This design was run with modified .lib files in place of the original ASAP7 PDK's. Gate delays, capacitances and power were changed (see the excerpt below), so these are not the results of the original ASAP7. The PDK's .lef, .gds and wire RC files are unchanged.

## config.mk

```make
export PLATFORM = asap7
export DESIGN_NAME = run_length_detector
export DESIGN_NICKNAME = d
export VERILOG_FILES = /design/src/rtl/run_length_detector.sv
export SDC_FILE = /design/constraint.sdc
export NUM_CORES = 1
export LEC_CHECK = 0
export BUFFER_PORTS_ARGS = -buffer_cell BUFx2_ASAP7_75t_R
export CAP_MARGIN = 20
export CELL_PAD_IN_SITES_DETAIL_PLACEMENT = 0
export CELL_PAD_IN_SITES_GLOBAL_PLACEMENT = 1
export CORE_AREA = 1 1 5.1 5.3
export CORNER = WC
export CTS_CLUSTER_DIAMETER = 30
export DETAILED_ROUTE_END_ITERATION = 12
export DIE_AREA = 0 0 6.1 6.3
export PLACE_DENSITY = 0.8
export SLEW_MARGIN = 20
export SYNTH_ARGS = -nofsm -noshare
export SYNTH_HDL_FRONTEND = slang
export SYNTH_SLANG_ARGS = --single-unit
export WC_NLDM_LIB_FILES = /design/modified/asap7sc7p5t_AO_RVT_SS_nldm_211120.lib /design/modified/asap7sc7p5t_INVBUF_RVT_SS_nldm_220122.lib /design/modified/asap7sc7p5t_OA_RVT_SS_nldm_211120.lib /design/modified/asap7sc7p5t_SIMPLE_RVT_SS_nldm_211120.lib /design/modified/asap7sc7p5t_SEQ_RVT_SS_nldm_220123.lib
```

## constraint.sdc

```tcl
# times in ps, capacitances in fF
create_clock -name clk -period 405 [get_ports clk]
set_input_delay 20.25 -clock clk [delete_from_list [all_inputs] [get_ports clk]]
set_output_delay 20.25 -clock clk [all_outputs]
set_load 0.5 [all_outputs]
```

## src/rtl/run_length_detector.sv

```systemverilog
// run_length_detector
//   Consecutive-ones detector for a qualified serial bit stream. It counts
//   back-to-back valid '1' samples and pulses detect for one cycle when the
//   run reaches THRESHOLD. OVERLAP selects restart-after-hit (0) or a sliding
//   window that fires again on every further '1' (1).
//
//   Optional feature macro: RLD_STATS_EN adds the hit_total port and a
//   16-bit saturating hit counter.
//
// Parameters
//   CNT_W      run counter width; THRESHOLD must lie in 1..2**CNT_W-1
//   THRESHOLD  run length that fires detect
//   OVERLAP    0: restart after a hit, 1: saturate at THRESHOLD and re-fire
// Ports
//   clk        clock, all logic on posedge
//   rst        synchronous active-high reset
//   clear      synchronous soft clear of run state (hit_total untouched)
//   bit_valid  qualifies bit_in
//   bit_in     serial data bit
//   count      current run length (registered)
//   detect     one-cycle hit pulse (registered)
//   state      debug state: 00 IDLE, 01 RUN, 10 HIT
//   hit_total  saturating hit counter (RLD_STATS_EN only)
module run_length_detector #(
  parameter int CNT_W     = 4,
  parameter int THRESHOLD = 3,
  parameter int OVERLAP   = 0
) (
  input  logic             clk,
  input  logic             rst,
  input  logic             clear,
  input  logic             bit_valid,
  input  logic             bit_in,
  output logic [CNT_W-1:0] count,
  output logic             detect,
  output logic [1:0]       state
`ifdef RLD_STATS_EN
  ,
  output logic [15:0]      hit_total
`endif
);

  if (THRESHOLD < 1 || THRESHOLD > (2**CNT_W) - 1) begin : g_bad_threshold
    $error("run_length_detector: THRESHOLD out of range 1..2**CNT_W-1");
  end

  typedef enum logic [1:0] {
    IDLE = 2'b00,
    RUN  = 2'b01,
    HIT  = 2'b10
  } state_t;

  localparam logic [CNT_W-1:0] THR = CNT_W'(THRESHOLD);
  localparam logic [CNT_W-1:0] ONE = CNT_W'(1);

  state_t             state_q, state_d;
  logic [CNT_W-1:0]   count_d;
  logic               detect_d;

  always_ff @(posedge clk) begin
    if (rst) begin
      state_q <= IDLE;
      count   <= '0;
      detect  <= 1'b0;
    end else begin
      state_q <= state_d;
      count   <= count_d;
      detect  <= detect_d;
    end
  end

  always_comb begin
    state_d  = state_q;
    count_d  = count;
    detect_d = 1'b0;
    if (clear) begin
      // clear wins over a coincident sample; the sample is dropped
      state_d = IDLE;
      count_d = '0;
    end else if (bit_valid) begin
      if (!bit_in) begin
        state_d = IDLE;
        count_d = '0;
      end else if (state_q == RUN) begin
        // count < THRESHOLD here, so the increment cannot overflow
        count_d = count + ONE;
        if (count + ONE == THR) begin
          state_d  = HIT;
          detect_d = 1'b1;
        end
      end else if (state_q == HIT && OVERLAP != 0) begin
        // sliding window: hold count at THRESHOLD and fire again
        count_d  = THR;
        detect_d = 1'b1;
      end else begin
        // IDLE, HIT without overlap, or the unused encoding: fresh run
        count_d = ONE;
        if (THRESHOLD == 1) begin
          state_d  = HIT;
          detect_d = 1'b1;
        end else begin
          state_d = RUN;
        end
      end
    end
  end

  assign state = state_q;

`ifdef RLD_STATS_EN
  // Steps on the same edge that raises detect, so hit_total already
  // includes the pulse currently visible on detect.
  always_ff @(posedge clk) begin
    if (rst) begin
      hit_total <= '0;
    end else if (detect_d && hit_total != 16'hFFFF) begin
      hit_total <= hit_total + 16'd1;
    end
  end
`endif

endmodule

```

## asap7_excerpts/config.mk

```make
# Some lines of asap7/config.mk
# The design's config.mk overrides what is set with ?=.
export DONT_USE_CELLS          = *x1p*_ASAP7* *xp*_ASAP7*
export DONT_USE_CELLS          += SDF* ICG*
export PLACE_DENSITY ?= 0.60
export MIN_ROUTING_LAYER       ?= M2
export MIN_CLK_ROUTING_LAYER   ?= M4
export MAX_ROUTING_LAYER       ?= M7
```

## asap7_excerpts/tech.lef

```lef
# Some lines of asap7/lef/asap7_tech_1x_201209.lef
LAYER M2
  TYPE ROUTING ;
  DIRECTION HORIZONTAL ;
  WIDTH 0.018 ;
  PITCH 0.045 0.036 ;
END M2
LAYER M3
  TYPE ROUTING ;
  DIRECTION VERTICAL ;
  PITCH 0.036 ;
  WIDTH 0.018 ;
END M3
LAYER M4
  TYPE ROUTING ;
  DIRECTION HORIZONTAL ;
  PITCH 0.048 ;
  WIDTH 0.024 ;
END M4
LAYER M5
  TYPE ROUTING ;
  DIRECTION VERTICAL ;
  PITCH 0.048 ;
  WIDTH 0.024 ;
END M5
LAYER M6
  TYPE ROUTING ;
  DIRECTION HORIZONTAL ;
  PITCH 0.064 ;
  WIDTH 0.032 ;
END M6
LAYER M7
  TYPE ROUTING ;
  DIRECTION VERTICAL ;
  PITCH 0.064 ;
  WIDTH 0.032 ;
  TYPE ROUTING ;
  DIRECTION VERTICAL ;
END M7
# Some lines of asap7/lef/asap7sc7p5t_28_R_1x_220121a.lef
SITE asap7sc7p5t
  CLASS CORE ;
  SIZE 0.054 BY 0.270 ;
END asap7sc7p5t
```

## asap7_excerpts/setRC.tcl

```tcl
# Some lines of asap7/setRC.tcl
# kohm/um and fF/um, for estimates until the routed wires are extracted.
set_layer_rc -layer M2 -resistance 4.62311E-02 -capacitance 1.84542E-01
set_layer_rc -layer M3 -resistance 3.63251E-02 -capacitance 1.53955E-01
set_layer_rc -layer M4 -resistance 2.03083E-02 -capacitance 1.89434E-01
set_layer_rc -layer M5 -resistance 1.93005E-02 -capacitance 1.71593E-01
set_layer_rc -layer M6 -resistance 1.18619E-02 -capacitance 1.76146E-01
set_layer_rc -layer M7 -resistance 1.25311E-02 -capacitance 1.47030E-01
set_wire_rc -signal -resistance 3.23151E-02 -capacitance 1.73323E-01
set_wire_rc -clock -resistance 5.13971E-02 -capacitance 1.44549E-01
```

## asap7_excerpts/modified/cells.lib

```liberty
/* modified .lib (not the original values) */
/* Excerpt of the modified library that the flow read. It holds, for a selection of cell families,
   the type with the most instances after synthesis (run 1). Some cells of the worst setup path
   after layout (run 1) are included. Some of that path's arcs have their delay table, with only the
   index points near the path's slews and loads. Further tables are examples, with their first few
   index points only. Units and nominal conditions, the same in each file, are given once.
   Everything else is left out. */
/* /design/modified/asap7sc7p5t_AO_RVT_SS_nldm_211120.lib (modified) */
library (asap7sc7p5t_AO_RVT_SS_nldm_211120) {
  delay_model : table_lookup;
  capacitive_load_unit (1,ff);
  leakage_power_unit : "1pW";
  time_unit : "1ps";
  voltage_unit : "1V";
  nom_voltage : 0.63;
  lu_table_template (delay_template_7x7_x1) {
    variable_1 : input_net_transition;
    variable_2 : total_output_net_capacitance;
  }
  cell (AO21x2_ASAP7_75t_R) {
    area : 0.10206;
    leakage_power () {
      value : 3000.81;
    }
    pin (Y) {
      direction : output;
      function : "(A1 * A2) + (B)";
      timing () {
        related_pin : "A1";
        timing_sense : positive_unate;
        timing_type : combinational;
        cell_rise (delay_template_7x7_x1) {
          index_1 ("5, 10");
          index_2 ("1.44, 2.88");
          values ( \
            "28.9949, 34.69", \
            "30.2936, 35.9864" \
          );
        }
      }
    }
    pin (A1) {
      direction : input;
      capacitance : 0.453159;
    }
    pin (A2) {
      direction : input;
      capacitance : 0.466124;
    }
    pin (B) {
      direction : input;
      capacitance : 0.466653;
    }
  }
}
/* /design/modified/asap7sc7p5t_INVBUF_RVT_SS_nldm_220122.lib (modified) */
library (asap7sc7p5t_INVBUF_RVT_SS_nldm_211120) {
  lu_table_template (delay_template_7x7_x1) {
    variable_1 : input_net_transition;
    variable_2 : total_output_net_capacitance;
  }
  cell (BUFx4f_ASAP7_75t_R) {
    area : 0.11664;
    leakage_power () {
      value : 4375.3;
    }
    pin (Y) {
      direction : output;
      function : "A";
      timing () {
        related_pin : "A";
        timing_sense : positive_unate;
        timing_type : combinational;
        cell_rise (delay_template_7x7_x1) {
          index_1 ("5, 10, 20");
          index_2 ("2.88, 5.76");
          values ( \
            "22.3027, 27.3436", \
            "23.9783, 29.0207", \
            "27.6087, 32.6412" \
          );
        }
      }
    }
    pin (A) {
      direction : input;
      capacitance : 0.834779;
    }
  }
  cell (INVx1_ASAP7_75t_R) {
    area : 0.04374;
    leakage_power () {
      value : 1117.31;
    }
    pin (Y) {
      direction : output;
      function : "!A";
      timing () {
        related_pin : "A";
        timing_sense : negative_unate;
        timing_type : combinational;
        cell_rise (delay_template_7x7_x1) {
          index_1 ("5, 10");
          index_2 ("0.72, 1.44, 2.88");
          values ( \
            "10.7309, 15.7932, 25.789", \
            "12.6419, 17.7391, 27.7464" \
          );
        }
      }
    }
    pin (A) {
      direction : input;
      capacitance : 0.625067;
    }
  }
}
/* /design/modified/asap7sc7p5t_OA_RVT_SS_nldm_211120.lib (modified) */
library (asap7sc7p5t_OA_RVT_SS_nldm_211120) {
  lu_table_template (delay_template_7x7_x1) {
    variable_1 : input_net_transition;
    variable_2 : total_output_net_capacitance;
  }
  cell (OA21x2_ASAP7_75t_R) {
    area : 0.10206;
    leakage_power () {
      value : 2795.16;
    }
    pin (Y) {
      direction : output;
      function : "(A1 * B) + (A2 * B)";
      timing () {
        related_pin : "A2";
        timing_sense : positive_unate;
        timing_type : combinational;
        cell_rise (delay_template_7x7_x1) {
          index_1 ("20, 40, 80");
          index_2 ("1.44, 2.88");
          values ( \
            "27.1953, 31.7345", \
            "32.188, 36.7076", \
            "39.9033, 44.5038" \
          );
        }
      }
    }
    pin (A1) {
      direction : input;
      capacitance : 0.543785;
    }
    pin (A2) {
      direction : input;
      capacitance : 0.575499;
    }
    pin (B) {
      direction : input;
      capacitance : 0.563504;
    }
  }
}
/* /design/modified/asap7sc7p5t_SIMPLE_RVT_SS_nldm_211120.lib (modified) */
library (asap7sc7p5t_SIMPLE_RVT_SS_nldm_211120) {
  lu_table_template (delay_template_7x7_x1) {
    variable_1 : input_net_transition;
    variable_2 : total_output_net_capacitance;
  }
  power_lut_template (power_template_7x7_x1) {
    variable_1 : input_transition_time;
    variable_2 : total_output_net_capacitance;
  }
  cell (AND2x4_ASAP7_75t_R) {
    area : 0.1458;
    pin (Y) {
      direction : output;
      function : "(A * B)";
      timing () {
        related_pin : "B";
        timing_sense : positive_unate;
        timing_type : combinational;
        cell_rise (delay_template_7x7_x1) {
          index_1 ("80, 160");
          index_2 ("2.88, 5.76");
          values ( \
            "48.0679, 53.9977", \
            "60.5614, 66.741" \
          );
        }
      }
    }
    pin (A) {
      direction : input;
      capacitance : 0.943285;
    }
    pin (B) {
      direction : input;
      capacitance : 0.905724;
    }
  }
  cell (AND3x1_ASAP7_75t_R) {
    area : 0.08748;
    leakage_power () {
      value : 1733.97;
    }
    pin (Y) {
      direction : output;
      function : "(A * B * C)";
      timing () {
        related_pin : "C";
        timing_sense : positive_unate;
        timing_type : combinational;
        cell_rise (delay_template_7x7_x1) {
          index_1 ("10, 20, 40, 80");
          index_2 ("0.72, 1.44");
          values ( \
            "36.4415, 42.5158", \
            "38.5822, 44.6284", \
            "42.4708, 48.5405", \
            "48.7614, 55.0012" \
          );
        }
      }
      internal_power () {
        related_pin : "C";
        rise_power (power_template_7x7_x1) {
          index_1 ("5, 10, 20");
          index_2 ("0.72, 1.44");
          values ( \
            "0.0799633, 0.0829348", \
            "0.078055, 0.0809604", \
            "0.0753967, 0.0781182" \
          );
        }
      }
    }
    pin (A) {
      direction : input;
      capacitance : 0.543181;
    }
    pin (B) {
      direction : input;
      capacitance : 0.506022;
    }
    pin (C) {
      direction : input;
      capacitance : 0.50524;
    }
  }
  cell (AND5x2_ASAP7_75t_R) {
    area : 0.2916;
    pin (Y) {
      direction : output;
      function : "(A * B * C * D * E)";
      timing () {
        related_pin : "E";
        timing_sense : positive_unate;
        timing_type : combinational;
        cell_rise (delay_template_7x7_x1) {
          index_1 ("5, 10, 20");
          index_2 ("5.76, 11.52, 23.04");
          values ( \
            "75.6612, 96.9721, 136.096", \
            "77.195, 98.4435, 137.611", \
            "79.6466, 100.971, 140.099" \
          );
        }
      }
    }
    pin (A) {
      direction : input;
      capacitance : 0.921506;
    }
    pin (B) {
      direction : input;
      capacitance : 0.876252;
    }
    pin (C) {
      direction : input;
      capacitance : 0.903192;
    }
    pin (D) {
      direction : input;
      capacitance : 0.873165;
    }
    pin (E) {
      direction : input;
      capacitance : 0.859389;
    }
  }
  cell (NAND2x1_ASAP7_75t_R) {
    area : 0.08748;
    leakage_power () {
      value : 1611.44;
    }
    pin (Y) {
      direction : output;
      function : "(!A) + (!B)";
      timing () {
        related_pin : "A";
        timing_sense : negative_unate;
        timing_type : combinational;
        cell_rise (delay_template_7x7_x1) {
          index_1 ("5, 10");
          index_2 ("0.72, 1.44, 2.88");
          values ( \
            "12.077, 15.9064, 23.4039", \
            "13.4035, 17.2658, 24.7945" \
          );
        }
      }
    }
    pin (A) {
      direction : input;
      capacitance : 0.952646;
    }
    pin (B) {
      direction : input;
      capacitance : 0.952177;
    }
  }
  cell (NOR2x1_ASAP7_75t_R) {
    area : 0.08748;
    leakage_power () {
      value : 2610.38;
    }
    pin (Y) {
      direction : output;
      function : "(!A * !B)";
      timing () {
        related_pin : "A";
        timing_sense : negative_unate;
        timing_type : combinational;
        cell_rise (delay_template_7x7_x1) {
          index_1 ("5, 10");
          index_2 ("0.72, 1.44");
          values ( \
            "15.6181, 20.8262", \
            "17.446, 22.6928" \
          );
        }
      }
      internal_power () {
        related_pin : "B";
        rise_power (power_template_7x7_x1) {
          index_1 ("5, 10, 20");
          index_2 ("0.72, 1.44, 2.88");
          values ( \
            "0.180854, 0.183486, 0.184931", \
            "0.176005, 0.179162, 0.181803", \
            "0.172093, 0.174661, 0.178604" \
          );
        }
      }
    }
    pin (A) {
      direction : input;
      capacitance : 0.968411;
    }
    pin (B) {
      direction : input;
      capacitance : 0.984324;
    }
  }
  cell (OR4x1_ASAP7_75t_R) {
    area : 0.10206;
    leakage_power () {
      value : 981.303;
    }
    pin (Y) {
      direction : output;
      function : "(A) + (B) + (C) + (D)";
      timing () {
        related_pin : "A";
        timing_sense : positive_unate;
        timing_type : combinational;
        cell_rise (delay_template_7x7_x1) {
          index_1 ("5, 10");
          index_2 ("0.72, 1.44, 2.88");
          values ( \
            "13.1466, 16.4745, 22.85", \
            "14.4246, 17.7531, 24.1634" \
          );
        }
      }
    }
    pin (A) {
      direction : input;
      capacitance : 0.498589;
    }
    pin (B) {
      direction : input;
      capacitance : 0.458892;
    }
    pin (C) {
      direction : input;
      capacitance : 0.455268;
    }
    pin (D) {
      direction : input;
      capacitance : 0.472451;
    }
  }
}
/* /design/modified/asap7sc7p5t_SEQ_RVT_SS_nldm_220123.lib (modified) */
library (asap7sc7p5t_SEQ_RVT_SS_nldm_220123) {
  lu_table_template (delay_template_7x7) {
    variable_1 : input_net_transition;
    variable_2 : total_output_net_capacitance;
  }
  power_lut_template (passive_power_template_7x1) {
    variable_1 : input_transition_time;
  }
  cell (DFFHQNx1_ASAP7_75t_R) {
    area : 0.2916;
    leakage_power () {
      value : 3588.99;
    }
    pin (QN) {
      direction : output;
      function : "IQN";
      timing () {
        related_pin : "CLK";
        timing_sense : non_unate;
        timing_type : rising_edge;
        cell_rise (delay_template_7x7) {
          index_1 ("5, 10, 20");
          index_2 ("2.88, 5.76");
          values ( \
            "94.3896, 116.767", \
            "96.3058, 118.68", \
            "100.197, 122.579" \
          );
        }
      }
    }
    pin (CLK) {
      direction : input;
      capacitance : 0.384109;
      internal_power () {
        when : "(!D * !QN)";
        fall_power (passive_power_template_7x1) {
          index_1 ("5, 10, 20");
          values ( \
            "0.789778, 0.786098, 0.778929" \
          );
        }
      }
    }
    pin (D) {
      direction : input;
      capacitance : 0.451264;
    }
    ff (IQN,IQNN) {
      clocked_on : "CLK";
      next_state : "!D";
    }
  }
}
```

(results with the modified .lib)
### Word-level counts from Yosys, hierarchy flattened

Index checks and enable logic that the tools add are counted.

* input bits: 5
* output and inout bits: 7
* bits in registers: 7
* word-level logic and storage cells: 19

* bitwise logic cells: 3
* add/sub/neg operators: 1
* multiplexer cells: 6
* reductions and logical operators: 3
* eq/ne operators: 3

Operator list (number)
* $mux W4: 2
* $mux W2: 3
* $reduce_or A5 Y1: 1
* $add A4 B1 Y4 const B: 1
* $eq A4 B2 Y1 const B: 1
* $ne A3 B2 Y1 const B: 1
* $not A1 Y1: 3
* $eq A2 B1 Y1 const B: 1
* $reduce_and A2 Y1: 1
* $reduce_or A2 Y1: 1
* $mux W1: 1

### Longest topological paths before layout

Gate-level depths: netlist (run 1).

* depth in word-level cells: 5
* gate-level depth with buffers: 5
* mapped depth without buffers: 4

### Worst setup path before layout (run 1)

No wires, ideal clock.

* path kind: register to register
* start: register count[0]
* end: register state_q[1] (netlist: state[1])
* setup slack: 102.8 ps
* clock period less this slack: 302.2 ps
* required time: 375.8 ps
* library setup time: 29.2 ps
* arrival: 273.0 ps
* buffers on the path: 0
* stages on the path, launching flop included: 5
* path through: DFFHQNx1 > AND2x4 > AND5x2 > AND3x1 > OA21x2

* word-level cells in the longest chain between the ends: 4

RTL lines
* start: declaration: line 34 `output logic [CNT_W-1:0] count,`
* start signal: assignment: line 67 `count <= count_d;`
* $add A4 B1 Y4: line 87 `if (count + ONE == THR) begin`
* $eq A4 B2 Y1: line 87
* $ne A3 B2 Y1 (no source line)
* $reduce_and A2 Y1 (no source line)
* end signal: assignment: line 66 `state_q <= state_d;`
* end: declaration: line 56 `state_t state_q, state_d;`

Every way passes these cells.
A chain may end at the register's enable or synchronous reset.

### Worst setup path in the final report (run 1)

Ends and elaborated chain as after synthesis.

### The excerpt's cells in the synthesized netlist (run 1)

Cells by type
* DFFHQNx1: number 7, area 2.041 µm²
* AND3x1: number 5, area 0.437 µm²
* NOR2x1: number 4, area 0.350 µm²
* INVx1: number 4, area 0.175 µm²
* OA21x2: number 3, area 0.306 µm²
* NAND2x1: number 2, area 0.175 µm²
* AND5x2: number 1, area 0.292 µm²
* AND2x4: number 1, area 0.146 µm²
* BUFx4f: number 1, area 0.117 µm²
* AO21x2: number 1, area 0.102 µm²
* OR4x1: number 1, area 0.102 µm²
* types not in the excerpt (8): number 12, area 1.064 µm²
* all cells: number 42, area 5.307 µm²

### Slew, load and delay along the final worst setup path (run 1)

Extracted parasitics: loads include the wires, and delays are computed at the effective capacitance, not at the whole load.

* path kind: register to register
* clock arrival at the launching flip-flop: 50.3 ps

Arcs
* DFFHQNx1: pins CLK->QN, edges rise->rise, wire delay to the input 0.0 ps, slew at the input 19.3 ps, output load 4.31 fF, arc delay 111.0 ps, output arrival 161.3 ps
* AND2x4: pins B->Y, edges rise->rise, wire delay to the input 0.3 ps, slew at the input 85.1 ps, output load 0.94 fF, arc delay 44.8 ps, output arrival 206.4 ps
* AND5x2: pins E->Y, edges rise->rise, wire delay to the input 0.1 ps, slew at the input 14.4 ps, output load 2.42 fF, arc delay 65.9 ps, output arrival 272.4 ps
* AND3x1: pins C->Y, edges rise->rise, wire delay to the input 0.1 ps, slew at the input 34.0 ps, output load 0.62 fF, arc delay 40.4 ps, output arrival 312.9 ps
* OA21x2: pins A2->Y, edges rise->rise, wire delay to the input 0.0 ps, slew at the input 20.1 ps, output load 0.49 fF, arc delay 24.2 ps, output arrival 337.1 ps

* arrival: 337.2 ps
* required time: 438.4 ps
* setup slack: 101.2 ps

(results with the modified .lib)
==> results.py, run 1 <==
metrics = {
    "power_and_ir_drop": {
        "p_int_uw": 37.99,
        "p_sw_uw": 6.905,
        "power_frac_clock_pct": 29.5,
        "power_density_mw_per_mm2": 6287,
        "p_leak_nw": 116.5,
        "p_seq_share_pct": 64.2,
        "switching_share_pct": 15.34,
        "ir_worst_vdd_v": 0.001641,
        "pwr-share-comb_pct": 6.3,
    },
    "worst_setup_path": {
        "worst-path-max-fanout": 5,
        "worstPathRequired_ps": 438,
        "startpoint_type": "register",
        "arrival_ps": 337,
        "path_class": "reg2reg",
        "cp-end-kind": "register",
    },
    "global_route": {
        "track_usage_pct": 3.598,
        "grt_max_degree": 10,
        "gr-total-overflow": 0,
        "grt_pass1_vias": 414,
        "grt_pass1_wl_um": 169,
    },
    "run": {
        "max_cap_violations": 0,
    },
    "detailed_routing": {
        "first_iter_violations": 13,
        "drc": 0,
        "wirelength_um": 90,
        "firstDrtPassIters": 2,
        "vias": 393,
        "antenna_left": 0,
        "wl_per_cell_um": 1.047,
        "via_per_inst": 4.570,
    },
    "clocking": {
        "cts_buffer_depth": 2,
        "cts.clk_slew.worst_paths_ps": 20,
        "post_cts_resized": 0,
        "clock_sink_count": 7,
        "clk_root_buffer_cell": "BUFx2",
        "numCtsBuffers": 3,
        "clock_latency_ps": 51,
        "hold_buffers": 0,
        "cts_setup_buffers": 0,
        "h-tree-depth": 1,
        "tritoncts": "done",
    },
    "sta": {
        "slew_violations": 0,
        "final-setup-viol-count": 0,
        "fin_ws_ps": 101.2,
        "hold_violations": 0,
        "final.setup_skew_ps": 2.844,
        "relSlewSlack_pct": 73.42,
        "finalCritPeriodShare_pct": 75.01,
        "fmax_mhz": 3292,
        "fin_crit_ps": 303.8,
        "max_slew.worst_pin.slew_ps": 85.05,
        "holdWs_ps": 1.931,
        "fin_setup_tns_ps": 0,
        "grt_setup_unrepaired": "no",
    },
    "layout": {
        "antennaDiodeCount": 0,
        "areaGrowthSynthToFinish_pct": 34.89,
        "layout.nets": 62,
        "drive_gt1_share_pct": 50.00,
    },
    "place": {
        "place_congestion": 0.4588,
        "portBuffers": 11,
        "place_hpwl_um": 72.60,
        "place_worst_setup_slack_ps": 96.68,
    },
    "synth": {
        "synth_cell_type_count": 19,
        "ys_seq_area_share_pct": 38.46,
        "yosys_warnings": 1,
        "netlist_area_sq_um": 5.307,
        "synth_nets": 47,
        "ys_ff_latch": 7,
        "syn_avg_cell_area_sq_um": 0.1264,
        "syn_inst": 42,
    },
    "die": {
        "die_h_um": 6.300,
        "die-area_sq_um": 38.43,
        "start_util_pct": 32.36,
        "dieWidth_um": 6.100,
        "rows": 15,
        "io-pin-count": 12,
        "core_area_sq_um": 16.40,
    },
    "outcome": {
        "status": "complete, no violations",
    },
    "hold_path": {
        "hold_path_class": "in2reg",
    },
}
[flip-flops by register name, indices dropped and copies added (netlist names)]
signal  cells
state       2
count       4
detect      1
[per-stage QoR]
stage / power, mW / area, sq um / cells / utilization (%)
after global placement: 0.03262 / 6.867 / 82 / 41.87
after detailed placement: 0.03258 / 6.867 / 82 / 41.87
final: 0.04501 / 7.159 / 86 / 43.64
after floorplan: 0.03177 / 5.307 / 42 / -
after global routing: 0.04620 / 7.159 / 86 / 43.64
after CTS: 0.04524 / 7.159 / 86 / 43.64
[logic make-up after synthesis]
kind of cell / synth area share, %
DFF: 38.46
buffers and inverters: 10.16
and+or+nand+nor: 39.29
AOI/OAI and AO/OA: 12.09
[metal layers]
metal	vias up	global-route usage [%]	wire (um)	share of wire (%)
M1	168	-	-	-
M2	200	7.582	39	43
M3	20	5.858	38	42
M4	5	3.670	11	12
M5	0	0.9793	0	0
M6	0	0	0	0
M7	-	0	0	0
[cell usage after synthesis, drive strengths merged]
library cell	instances	area, sq um
NAND2	2	0.1750
INV	8	0.4228
BUF	1	0.1166
AND4	3	0.3208
AND5	1	0.2916
OAI22	1	0.1458
NOR2	4	0.3499
AND2	3	0.3208
AND3	5	0.4374
OR3	1	0.08748
DFFHQN	7	2.041
AO21	2	0.1895
OA21	3	0.3062
OR4	1	0.1021
[power by group through the flow]
stage	sequential (mW)	combinational (mW)	clock, mW
CTS	0.0289	0.00284	0.0135
floorplan	0.0297	0.00202	0
detailed placement	0.0298	0.00283	0
finish	0.0289	0.00283	0.0133
global route	0.0289	0.00299	0.0144
global placement	0.0298	0.00287	0
[area by class of cell]
cell class                 count  area, sq um
timing repair buffer          11       0.8019
inverter                       8       0.4228
fill                          98        9.244
sequential                     7        2.041
clock buffer                   4       0.2916
multi-input combinational     26        2.726
tap                           30       0.8748
[final timing paths]
| kind | from | to | slack, ps | cells after the start |
|---|---|---|---|---|
| worst min-delay path | bit_in | detect | 2 | 2 |
| worst max-delay path | count[0] | state[1] | 101 | 4 |
| worst max register to register | count[0] | state[1] | 101 | 4 |
| worst min register to register | state[0] | state[0] | 108 | 2 |
[cell usage in the layout, fill, tap and decap left out, drive strengths merged, types with 2 or more instances in the layout]
cell type	instances
DFFHQN	7
AND4	3
BUF	15
AND2	3
NOR2	4
NAND2	2
AND3	5
AO21	2
INV	8
OA21	3
[worst max-delay path: stages (launching register included)]
cell,delay (ps)
DFFHQNx1,111
AND2x4,45
AND5x2,66
AND3x1,40
OA21x2,24
(Power assumes the default switching activity.)
==> inputs of run 2 (changes only) <==
- CORE_AREA: 1 1 5.1 5.3 -> not set
- CORE_UTILIZATION: not set -> 33
- DIE_AREA: 0 0 6.1 6.3 -> not set
- PLACE_DENSITY: 0.8 -> 0.84
- clock period: 405 -> 250 ps (I/O delays scaled with it)
(results with the modified .lib)
==> results.py, run 2 (synthesis gave the netlist of run 1 again) <==
metrics = {
    "outcome": {
        "status": "finished with violations",
        "violations": "negative setup slack",
    },
    "global_route": {
        "track_usage_pct": 4.966,
        "grt_use_m3_pct": 9.963,
        "top_usage_layer": "M3",
        "use_m2_pct": 8.360,
        "grt_max_degree": 8,
        "grt_pass1_wl_um": 206,
        "grt_pass1_vias": 484,
        "m4_usage_pct": 1.930,
        "gr-total-overflow": 0,
    },
    "power_and_ir_drop": {
        "ir_worst_vdd_v": 0.002451,
        "p_seq_share_pct": 61.9,
        "p_leak_nw": 165.9,
        "p_int_uw": 62.64,
        "power_density_mw_per_mm2": 8857,
        "switching_share_pct": 16.58,
        "pwr-share-comb_pct": 8.3,
        "p_sw_uw": 12.48,
        "power_frac_clock_pct": 29.8,
    },
    "detailed_routing": {
        "wl_per_cell_um": 1.172,
        "wirelength_um": 116,
        "drc": 0,
        "first_iter_violations": 0,
        "antenna_left": 0,
        "vias": 486,
        "via_per_inst": 4.909,
        "firstDrtPassIters": 1,
    },
    "sta": {
        "relSlewSlack_pct": 77.58,
        "fin_crit_ps": 270.3,
        "final-setup-viol-count": 8,
        "fin_ws_ps": -20.26,
        "fmax_mhz": 3700,
        "slew_violations": 0,
        "hold_violations": 0,
        "grt_setup_unrepaired": "yes",
        "finalCritPeriodShare_pct": 108.1,
        "final.setup_skew_ps": 2.792,
        "max_slew.worst_pin.slew_ps": 71.75,
    },
    "die": {
        "rows": 14,
        "core_area_sq_um": 14.90,
        "io-pin-count": 12,
        "dieWidth_um": 6.010,
        "die-area_sq_um": 36.12,
        "die_h_um": 6.010,
        "start_util_pct": 35.62,
    },
    "hold_path": {
        "hp-start": "clear",
        "min_path_cells": 3,
        "whs_endpoint": "count[0]",
        "hold_path_class": "in2reg",
    },
    "worst_setup_path": {
        "rr_startpoint": "count[0]",
        "cp_num_buf_inv": 2,
        "rr_worst_depth": 5,
        "crit_top_cell": "AND4x1",
        "crit_cells": 5,
        "startpoint_type": "register",
        "max_stage_delay_ps": 93,
        "path_class": "reg2reg",
        "worstPathRequired_ps": 287,
        "rrSetupSlack_ps": -20,
        "r2r-end": "count[3]",
        "arrival_ps": 307,
        "cp-end-kind": "register",
        "cp_slowest_cell": "DFFHQNx1",
        "worst-path-max-fanout": 2,
        "critPathTopFamily": "flip-flops",
        "crit_chain": "BUFx3 > INVx2 > AND4x1 > AND4x1 > AO21x2",
    },
    "clocking": {
        "clock_sink_count": 7,
        "clock_latency_ps": 52,
        "numCtsBuffers": 3,
        "tritoncts": "done",
        "cts.clk_slew.worst_paths_ps": 23,
        "h-tree-depth": 1,
        "clk_root_buffer_cell": "BUFx2",
        "cts_buffer_depth": 2,
    },
    "place": {
        "place_congestion": 0.4956,
        "place_hpwl_um": 88.30,
        "placed_area_sq_um": 7.859,
        "portBuffers": 11,
        "place_worst_setup_slack_ps": -30.73,
        "dp.cells": 92,
    },
    "layout": {
        "layoutNonFillerInstCount": 99,
        "areaGrowthSynthToFinish_pct": 60.17,
        "regMostFlops": "count",
        "layout_common_cells": "15 x BUFx3, 14 x BUFx2, 7 x DFFHQNx1, 5 x AND3x1",
        "largest_reg_flops": 4,
        "final_core_util_pct": 57.05,
        "layout.nets": 77,
        "final_common_cell": "BUFx3",
        "fin_area_sq_um": 8.500,
        "antennaDiodeCount": 0,
        "drive_gt1_share_pct": 61.97,
    },
    "run": {
        "max_cap_violations": 0,
    },
}
-- run 2: changes by cell type in the layout (fill, tap and decap cells not counted) --
cell	previous run	this run
BUFx6f	0	1
INVx1	4	3
BUFx2	15	14
INVx2	3	4
BUFx3	0	15
-- run 2: worst register-to-register path, delay by kind of cell, from the launching register on --
family	cells	stage delay (ps)
flip-flops	1	93
buffers and inverters	2	51
AO/OA/AOI/OAI	1	25
AND/OR/NAND/NOR	2	86
-- run 2: per-stage QoR --
| step | total power [mW] | TNS, ps | hold WS [ps] |
|---|---|---|---|
| final | 0.07529 | -103.2 | 10.63 |
| after global routing | 0.07701 | -172.8 | 13.43 |
| after global placement | 0.05398 | -110.7 | 54.11 |
| after floorplan | 0.05142 | -132.2 | 20.06 |
| after CTS | 0.07541 | -105.0 | 10.36 |
| after detailed placement | 0.05400 | -131.2 | 54.62 |
-- run 2: metal layers --
| layer | part of all wire, % | wire (um) |
|---|---|---|
| M2 | 36 | 42 |
| M3 | 49 | 57 |
| M4 | 6.9 | 8 |
| M5 | 6.9 | 8 |
| M6 | 0 | 0 |
| M7 | 0 | 0 |
-- run 2: worst max path at each step --
stage	start	to	slack, ps
floorplan	count[0]	state[1]	-42
global placement	count[0]	count[3]	-30
detailed placement	count[0]	count[3]	-31
CTS	count[0]	count[3]	-21
global route	count[0]	count[3]	-31
finish	count[0]	count[3]	-20
-- run 2: repair_timing --
action / 4_1_cts / 5_1_grt
setup endpoints to repair: 8 / 10
endpoints found under the hold margin: 1 / 0
setup buffers: 2 / 1
hold buffers: 1 / 0
pin swaps: 5 / 0
resized for setup: 1 / 3
-- run 2: final cells by class --
type                       count  area (sq um)
sequential                     7         2.041
clock buffer                   4        0.2916
inverter                       8        0.4374
multi-input combinational     26         2.726
timing repair buffer          26         2.187
fill                          92         6.401
tap                           28        0.8165
-- run 2: power by group through the flow --
stage          Sequential, mW  Clock [mW]  Combinational [mW]
3_3_place_gp           0.0481           0             0.00593
2_1_floorplan          0.0482           0             0.00325
5_1_grt                0.0466      0.0238             0.00661
4_1_cts                0.0466      0.0226             0.00619
3_5_place_dp           0.0481           0             0.00594
6_report               0.0466      0.0224             0.00625
==> inputs of run 3 (changes only) <==
- BUFFER_PORTS_ARGS: -buffer_cell BUFx2_ASAP7_75t_R -> -buffer_cell BUFx4_ASAP7_75t_R
(results with the modified .lib)
==> results.py, run 3 (synthesis gave the netlist of run 1 again) <==
metrics = {
    "sta": {
        "relSlewSlack_pct": 76.29,
        "holdWs_ps": 5.500,
        "fin_setup_tns_ps": -98.57,
        "hold_violations": 0,
        "max_slew.worst_pin.slew_ps": 75.88,
        "slew_violations": 0,
        "fin_crit_ps": 274.1,
        "finalCritPeriodShare_pct": 109.6,
        "grt_setup_unrepaired": "yes",
        "final.setup_skew_ps": 2.232,
        "fin_ws_ps": -24.11,
        "fmax_mhz": 3648,
        "final-setup-viol-count": 9,
    },
    "place": {
        "portBuffers": 11,
        "place_congestion": 0.5067,
        "placed_area_sq_um": 8.004,
        "dp.cells": 90,
        "place_hpwl_um": 82.30,
    },
    "detailed_routing": {
        "wl_per_cell_um": 1.143,
        "wirelength_um": 112,
        "drc": 0,
        "firstDrtPassIters": 1,
        "via_per_inst": 4.878,
        "antenna_left": 0,
        "first_iter_violations": 0,
        "vias": 478,
    },
    "layout": {
        "largest_reg_flops": 4,
        "antennaDiodeCount": 0,
        "layoutNonFillerInstCount": 98,
        "fin_area_sq_um": 8.821,
        "areaGrowthSynthToFinish_pct": 66.21,
        "final_common_cell": "BUFx3",
        "regMostFlops": "count",
        "layout_common_cells": "13 x BUFx3, 7 x DFFHQNx1, 6 x BUFx4, 5 x AND3x1",
        "final_core_util_pct": 59.20,
        "layout.nets": 76,
        "drive_gt1_share_pct": 61.43,
    },
    "clocking": {
        "clock_latency_ps": 50,
        "cts_buffer_depth": 2,
        "clock_sink_count": 7,
        "cts.clk_slew.worst_paths_ps": 21,
        "clk_root_buffer_cell": "BUFx2",
        "numCtsBuffers": 3,
        "hold_buffers": 0,
        "tritoncts": "done",
        "h-tree-depth": 1,
    },
    "worst_setup_path": {
        "arrival_ps": 306,
        "worst-path-max-fanout": 2,
        "cp-end-kind": "register",
        "rr_startpoint": "count[0]",
        "worstPathRequired_ps": 282,
        "rrSetupSlack_ps": -24,
        "path_class": "reg2reg",
        "crit_start": "count[0]",
        "r2r-end": "count[3]",
        "rr_worst_depth": 5,
        "startpoint_type": "register",
    },
    "die": {
        "start_util_pct": 35.62,
        "dieWidth_um": 6.010,
        "core_area_sq_um": 14.90,
        "rows": 14,
        "die_h_um": 6.010,
        "die-area_sq_um": 36.12,
        "io-pin-count": 12,
    },
    "global_route": {
        "grt_use_m3_pct": 7.861,
        "use_m2_pct": 8.146,
        "grt_pass1_wl_um": 188,
        "top_usage_layer": "M2",
        "grt_max_degree": 10,
        "gr-total-overflow": 0,
        "m4_usage_pct": 1.568,
        "track_usage_pct": 4.317,
        "grt_pass1_vias": 478,
    },
    "hold_path": {
        "hp-start": "bit_in",
        "hold_path_class": "in2reg",
        "min_path_cells": 2,
        "whs_endpoint": "detect",
    },
    "power_and_ir_drop": {
        "power_density_mw_per_mm2": 8486,
        "p_leak_nw": 187.0,
        "ir_worst_vdd_v": 0.001970,
    },
    "outcome": {
        "violations": "negative setup slack",
        "status": "finished with violations",
    },
    "run": {
        "max_cap_violations": 0,
    },
}
## run 3: cell count changes in the layout (fill, tap and decap cells not counted), sizes merged
cell | previous run | this run
BUF | 30 | 29
## run 3: worst max path at each step
| stage | slack [ps] | to |
|---|---|---|
| floorplan | -42 | state[1] |
| global placement | -29 | count[3] |
| detailed placement | -29 | state[1] |
| CTS | -22 | count[3] |
| global route | -31 | count[3] |
| finish | -24 | count[3] |
## run 3: power breakdown
group	switching, mW	internal (mW)
logic	0.00280	0.00354
registers	0.000194	0.0464
clock network	0.00872	0.0130
total	0.0117	0.0630
## run 3: per-stage QoR
| step | worst slack (ps) | total power [mW] |
|---|---|---|
| after floorplan | -42.02 | 0.05142 |
| after global placement | -28.60 | 0.05436 |
| after detailed placement | -29.27 | 0.05434 |
| after CTS | -22.45 | 0.07515 |
| after global routing | -30.86 | 0.07659 |
| final | -24.11 | 0.07486 |
## run 3: timing repair
action,4_1_cts,5_1_grt
setup endpoints to repair,10,12
setup buffers,1,3
resized for setup,4,4
pin swaps,5,2
hold endpoints to repair,0,0
## run 3: final cells by class
class / instances / area, sq um
inverters: 8 / 0.4374
clock buffers: 4 / 0.2916
multi-input cells: 26 / 2.726
repair buffers: 25 / 2.508
fillers: 90 / 6.080
flip-flops and latches: 7 / 2.041
well taps: 28 / 0.8165
## run 3: metal layers
| layer | up-vias | routed length, um |
|---|---|---|
| M1 | 196 | - |
| M2 | 251 | 44 |
| M7 | - | 0 |
| M3 | 21 | 52 |
| M5 | 0 | 8 |
| M6 | 0 | 0 |
| M4 | 10 | 6 |
## run 3: worst max-delay path, cell delays in order, from the launching register on
cell      delay (ps)
DFFHQNx1          90
BUFx3             38
INVx2             13
AND4x1            44
AND4x1            45
AO21x2            26
